`config.mk`:
```
export PLATFORM = ihp-sg13g2
export DESIGN_NAME = gcm_ctr_feeder
export DESIGN_NICKNAME = d
export VERILOG_FILES = /design/src/rtl/gcm_ctr_feeder.sv
export SDC_FILE = /design/constraint.sdc
export NUM_CORES = 2
export LEC_CHECK = 0
export ABC_AREA = 0
export BUFFER_PORTS_ARGS = -buffer_cell sg13g2_buf_2
export CAP_MARGIN = 20
export CORE_ASPECT_RATIO = 1.2
export CORE_MARGIN = 20
export CORE_UTILIZATION = 53
export CTS_CLUSTER_SIZE = 6
export DETAILED_ROUTE_END_ITERATION = 8
export PLACE_DENSITY = 0.78
export SYNTH_ARGS = -nofsm -noshare
export SYNTH_HDL_FRONTEND = slang
export SYNTH_SLANG_ARGS = --single-unit
```
`constraint.sdc`:
```
create_clock -name clk -period 1.25 [get_ports clk]
set_input_delay 0.125 -clock clk [delete_from_list [all_inputs] [get_ports clk]]
set_output_delay 0.125 -clock clk [all_outputs]
set_load 0.03 [all_outputs]
```
`src/rtl/gcm_ctr_feeder.sv`:
```
// gcm_ctr_feeder: AES-GCM counter-mode front end. Issues inc32 counter blocks, queues plaintext and
// sideband in order, and XORs returning keystream into masked ciphertext. J0 tagging: GCM_FEEDER_TAG_J0_EN.
module gcm_ctr_feeder #(
    parameter int BYPASS_W = 161,
    parameter int DEPTH    = 8
) (
    input  logic                   clk,
    input  logic                   reset_n,
    input  logic                   i_valid,
    output logic                   o_ready,
    input  logic                   i_new,
    input  logic                   i_last,
    input  logic [95:0]            i_iv,
    input  logic [127:0]           i_plain_text,
    input  logic [BYPASS_W-1:0]    i_bypass_text,
    input  logic [3:0]             i_last_bytes,
    output logic                   o_ctr_valid,
    output logic [127:0]           o_ctr_block,
    output logic                   o_ctr_j0,
    input  logic                   i_ks_valid,
    input  logic [127:0]           i_ks,
    output logic                   o_valid,
    output logic [127:0]           o_cipher_text,
    output logic [BYPASS_W-1:0]    o_bypass_text,
    output logic                   o_new,
    output logic                   o_last,
    output logic                   o_ek_j0_valid,
    output logic [127:0]           o_ek_j0,
    output logic [$clog2(DEPTH):0] o_count,
    output logic [1:0]             o_err
);
    localparam int AW = $clog2(DEPTH);
    localparam int CW = AW + 1;
`ifdef GCM_FEEDER_TAG_J0_EN
    localparam bit J0_EN = 1'b1;
`else
    localparam bit J0_EN = 1'b0;
`endif
    // A J0 token rides with the first block of a message, so keep room for two entries.
    localparam logic [CW-1:0] READY_MAX = CW'(J0_EN ? DEPTH - 2 : DEPTH - 1);

    typedef enum logic {IDLE, RUN} state_t;

    typedef struct packed {
        logic [127:0]        pt;
        logic [BYPASS_W-1:0] bypass;
        logic                is_new;
        logic                is_last;
        logic [3:0]          last_bytes;
        logic                j0;
    } entry_t;

    entry_t              mem_reg [DEPTH];
    state_t              state_reg, state_next;
    logic [AW-1:0]       wr_ptr_reg, rd_ptr_reg;
    logic [CW-1:0]       count_reg, count_next;
    logic                ready_reg, ready_next;
    logic [31:0]         ctr_reg, ctr_next;
    logic [95:0]         iv_reg, iv_next;
    logic                j0_pend_reg;
    logic                ctr_valid_reg, ctr_j0_reg;
    logic [127:0]        ctr_block_reg;
    logic                valid_reg, new_reg, last_reg;
    logic [127:0]        cipher_reg;
    logic [BYPASS_W-1:0] bypass_reg;
    logic                ek_valid_reg;
    logic [127:0]        ek_reg;
    logic [1:0]          err_reg;

    logic                accept, data_acc, orphan, j0_acc, pop;
    entry_t              data_entry, token_entry, head;
    logic [4:0]          keep_bytes;
    logic [127:0]        mask;

    always_comb begin
        accept      = i_valid && ready_reg;
        data_acc    = accept && (i_new || state_reg == RUN);
        orphan      = accept && !i_new && state_reg == IDLE;
        j0_acc      = J0_EN && data_acc && i_new;
        pop         = i_ks_valid && count_reg != '0;
        state_next  = state_reg;
        if (data_acc)
            state_next = i_last ? IDLE : RUN;
        count_next  = count_reg;
        if (data_acc)
            count_next = count_next + CW'(1);
        if (j0_acc)
            count_next = count_next + CW'(1);
        if (pop)
            count_next = count_next - CW'(1);
        ready_next  = count_next <= READY_MAX && !j0_acc;
        ctr_next    = i_new ? 32'd2 : ctr_reg + 32'd1;
        iv_next     = i_new ? i_iv : iv_reg;
        data_entry  = '{pt: i_plain_text, bypass: i_bypass_text, is_new: i_new, is_last: i_last,
                        last_bytes: i_last_bytes, j0: 1'b0};
        token_entry = '0;
        token_entry.j0 = 1'b1;
        head        = mem_reg[rd_ptr_reg];
        // Only a last block is trimmed; a byte count of 0 means a full block.
        keep_bytes  = (head.is_last && head.last_bytes != 4'd0) ? {1'b0, head.last_bytes} : 5'd16;
        mask        = {128{1'b1}} << ({3'b000, 5'd16 - keep_bytes} << 3);
    end

    always_ff @(posedge clk) begin
        if (data_acc)
            mem_reg[wr_ptr_reg] <= j0_acc ? token_entry : data_entry;
        if (j0_acc)
            mem_reg[wr_ptr_reg + AW'(1)] <= data_entry;
    end

    always_ff @(posedge clk or negedge reset_n) begin
        if (!reset_n) begin
            state_reg     <= IDLE;
            wr_ptr_reg    <= '0;
            rd_ptr_reg    <= '0;
            count_reg     <= '0;
            ready_reg     <= 1'b0;
            ctr_reg       <= '0;
            iv_reg        <= '0;
            j0_pend_reg   <= 1'b0;
            ctr_valid_reg <= 1'b0;
            ctr_j0_reg    <= 1'b0;
            ctr_block_reg <= '0;
            valid_reg     <= 1'b0;
            new_reg       <= 1'b0;
            last_reg      <= 1'b0;
            cipher_reg    <= '0;
            bypass_reg    <= '0;
            ek_valid_reg  <= 1'b0;
            ek_reg        <= '0;
            err_reg       <= '0;
        end else begin
            state_reg  <= state_next;
            count_reg  <= count_next;
            ready_reg  <= ready_next;
            wr_ptr_reg <= wr_ptr_reg + (j0_acc ? AW'(2) : (data_acc ? AW'(1) : AW'(0)));
            if (data_acc) begin
                ctr_reg <= ctr_next;
                iv_reg  <= iv_next;
            end
            // The data counter of a tagged message trails its J0 request by one cycle.
            if (j0_acc) begin
                ctr_valid_reg <= 1'b1;
                ctr_block_reg <= {i_iv, 32'd1};
                ctr_j0_reg    <= 1'b1;
                j0_pend_reg   <= 1'b1;
            end else if (data_acc) begin
                ctr_valid_reg <= 1'b1;
                ctr_block_reg <= {iv_next, ctr_next};
                ctr_j0_reg    <= 1'b0;
            end else if (j0_pend_reg) begin
                ctr_valid_reg <= 1'b1;
                ctr_block_reg <= {iv_reg, 32'd2};
                ctr_j0_reg    <= 1'b0;
                j0_pend_reg   <= 1'b0;
            end else begin
                ctr_valid_reg <= 1'b0;
                ctr_j0_reg    <= 1'b0;
            end
            valid_reg    <= 1'b0;
            ek_valid_reg <= 1'b0;
            if (pop) begin
                rd_ptr_reg <= rd_ptr_reg + AW'(1);
                if (J0_EN && head.j0) begin
                    ek_valid_reg <= 1'b1;
                    ek_reg       <= i_ks;
                end else begin
                    valid_reg  <= 1'b1;
                    cipher_reg <= (head.pt ^ i_ks) & mask;
                    bypass_reg <= head.bypass;
                    new_reg    <= head.is_new;
                    last_reg   <= head.is_last;
                end
            end
            if (i_ks_valid && count_reg == '0)
                err_reg[0] <= 1'b1;
            if (orphan)
                err_reg[1] <= 1'b1;
        end
    end

    assign o_ready       = ready_reg;
    assign o_count       = count_reg;
    assign o_err         = err_reg;
    assign o_ctr_valid   = ctr_valid_reg;
    assign o_ctr_block   = ctr_block_reg;
    assign o_ctr_j0      = ctr_j0_reg;
    assign o_valid       = valid_reg;
    assign o_cipher_text = cipher_reg;
    assign o_bypass_text = bypass_reg;
    assign o_new         = new_reg;
    assign o_last        = last_reg;
    assign o_ek_j0_valid = ek_valid_reg;
    assign o_ek_j0       = ek_reg;
endmodule

```
==> impl_metrics.toml <==
[synth]
ys_types = 39
avgSynthCellArea_um2 = 27.5
ys.flop_type = "dfrbpq_1"
yosys.area.top_type = "dfrbpq_1"
synth_cells = 8477
ys_ff_latch = 2795
ys_seq_area_frac = 0.588
synth_warnings = 1
synth_top_area_frac = 0.588
synth_area_leaders = "dfrbpq_1, mux2_1, mux4_1, buf_8, buf_1"
syn_area_um2 = 233000

[global_route]
grt_start_max_net_pins = 17
antenna_found_initial = 18
grt_pass1_vias = 90400
overflow = 0
grt_pass1_wl_um = 767000
grt.total_usage = 0.132

[clock_tree]
cts-root-buf = "buf_16"
cts_tree = "done"
cts.sinks = 2795
clockBufferDepth = 4
clkLatencyLatePin_ns = 0.50
clkTransAtPathRegs_ns = 0.02
numCtsBuffers = 603
h-tree-depth = 7

[timing]
fin_setup_tns_ns = -741.40
finalSetupViolCount = 2739
rsz0062_at_grt = "yes"
fin_crit_ns = 2.23
fin_crit_sh = 1.78
timing.fmax_mhz = 449
setup_slack_ns = -0.977
drv_fanout = 8
skew_ns = 0.0278
worstMarginPinSlew_ns = 1.12
slew_headroom = 0.553
hold_viol_final = 0
finalMaxSlewViolations = 0

[worst_hold_path]
worst_hold_path_type = "in -> async"

[final_layout]
mostFrequentLayoutCells = "dfrbpq_1, mux2_1, tiehi"
fin_util = 0.717
area_delta_synth_final_pct = 34.4
drive_gt1_frac = 0.203
finalNetCount = 14000
fin_cells = 13600
largest_reg_flops = 2360
fillCellCount = 15300
n_antenna_cell = 0
final_common_cell = "dfrbpq_1"

[floorplanning]
fp.dieArea_um2 = 494000
rows = 191
die_w_um = 645
nWellTaps = 0
die_y_um = 766
start_util = 0.533
ios = 1081
coreArea_um2 = 436000

[placed_design]
dp_cells = 12200
gp_congestion = 0.588
hpwl_um = 363000
io_buffer_count = 950

[detailed_routing]
remaining_drc_errors = 0
via_count = 86000
via_per_inst = 6.34
routed_wl_um = 551000
drt_iter0_markers = 5536
ant_nets = 0
drt_first_pass_iters = 7
wl_per_cell_um = 40.6

[critical_path]
path_cells = "buf_8 > mux4_1 > mux2_2 > buf_1 > a221oi_1 > buf_8 > a21oi_1"
arrival_ns = 2.59
max_stage_delay_ns = 0.87
crit_top_cell = "buf_8"
start_kind = "register"
cp_max_fo = 8
endpoint_kind = "register"
worstPathRequired_ns = 1.61
crit_slowest_cell = "a221oi_1"
path_class = "reg -> reg"

[run]
drv_cap = 0

[power_and_ir_drop]
combPwrFrac = 0.289
finalPower_mw = 430
seq_power_share = 0.460
irDropWorstVdd_mv = 82.8
clockPowerShare = 0.251
leakagePower_nw = 11200
p_switching_mw = 101
power.internal_mw = 328
sw_frac_of_total = 0.236
p_per_area_nw_per_um2 = 1370

[outcome]
violations = "fanout limit, setup timing"
status = "finished, violations left"
==> path summary, 6_finish.rpt <==
| kind | from | endpoint | slack, ns | cells past startpoint |
|---|---|---|---|---|
| max reg2reg | rd_ptr_reg[0] | o_cipher_text[23] | -0.98 | 7 |
| min | reset_n | iv_reg[23] | 0.19 | 2 |
| max in group asynchronous | reset_n | ctr_reg[6] | 0.26 | 6 |
| min reg2reg | o_bypass_text[113] | o_bypass_text[113] | 0.28 | 2 |
| max | rd_ptr_reg[0] | o_cipher_text[23] | -0.98 | 7 |
| min in group clk | i_iv[74] | iv_reg[74] | 0.20 | 3 |
==> synth_stat cells (5+ instances only) <==
cell,number
xnor2_1,26
nand4_1,19
nor2_1,11
and4_1,6
nor4_2,8
a21o_1,9
buf_8,233
buf_1,468
and2_1,18
mux2_1,2594
nand2_1,441
xor2_1,112
buf_4,113
nor3_1,22
mux4_1,589
or2_1,8
nor2b_1,172
buf_16,8
nand3_1,27
inv_1,19
o21ai_1,225
or4_1,7
buf_2,237
a221oi_1,5
a21oi_1,277
dfrbpq_1,2795
==> repair_timing <==
item                                    4_1_cts  5_1_grt
endpoints found under the hold margin      2595        7
setup buffers                                60      116
resized for setup                           242      262
hold buffers                                578        7
pin swaps                                    20      106
endpoints found under the setup margin     2700     2743
==> cell families after synthesis <==
group | Yosys count | synth area share
multiplexers | 3183 | 0.299
XOR/XNOR | 138 | 0.00861
AO/OA/AOI/OAI | 518 | 0.0205
other | 2 | 0.0000624
buffers and inverters | 1080 | 0.0566
flip-flops | 2795 | 0.588
AND/OR/NAND/NOR | 761 | 0.0273
==> critical path, delay by kind of cell, from the launching register on <==
family,cells,cell delay (ns)
buffers and inverters,3,0.52
AO/OA/AOI/OAI,2,0.91
flip-flops,1,0.24
multiplexers,2,0.42
==> metal layers <==
metal   global-route usage  routed length, um  up-vias
Metal1                   -                  -    41000
Metal2               0.335             301000    41900
Metal3               0.200             225000     2943
Metal4             0.00560              23300      121
Metal5            0.000143                994        -
==> stage by stage <==
stage	hold WS [ns]	area [um2]	setup WS (ns)
5_1_grt	-0.0115	313000	-1.04
4_1_cts	0.000410	309000	-0.974
2_1_floorplan	0.222	251000	-0.0891
3_3_place_gp	0.272	267000	-1.14
3_5_place_dp	0.275	267000	-1.13
6_report	0.186	313000	-0.977
==> power groups by stage <==
stage          logic, mW  clock network [mW]  registers [mW]
6_report             124                 108             198
5_1_grt              131                 111             200
4_1_cts              118                 107             196
3_5_place_dp         113                   0             197
3_3_place_gp         111                   0             195
2_1_floorplan       78.0                   0             195
==> layout make-up <==
type                            count  area [um2]  share of cell area
Inverter                           21         132            0.000424
Clock buffer                      660       29500              0.0944
Timing Repair Buffer             3003       44900               0.143
Sequential cell                  2795      137000               0.438
Multi-Input combinational cell   4600       83200               0.266
Tie cell                         2490       18100              0.0578
Clock inverter                      1        5.44           0.0000174
Note: power is estimated with default switching activity, not from simulation.
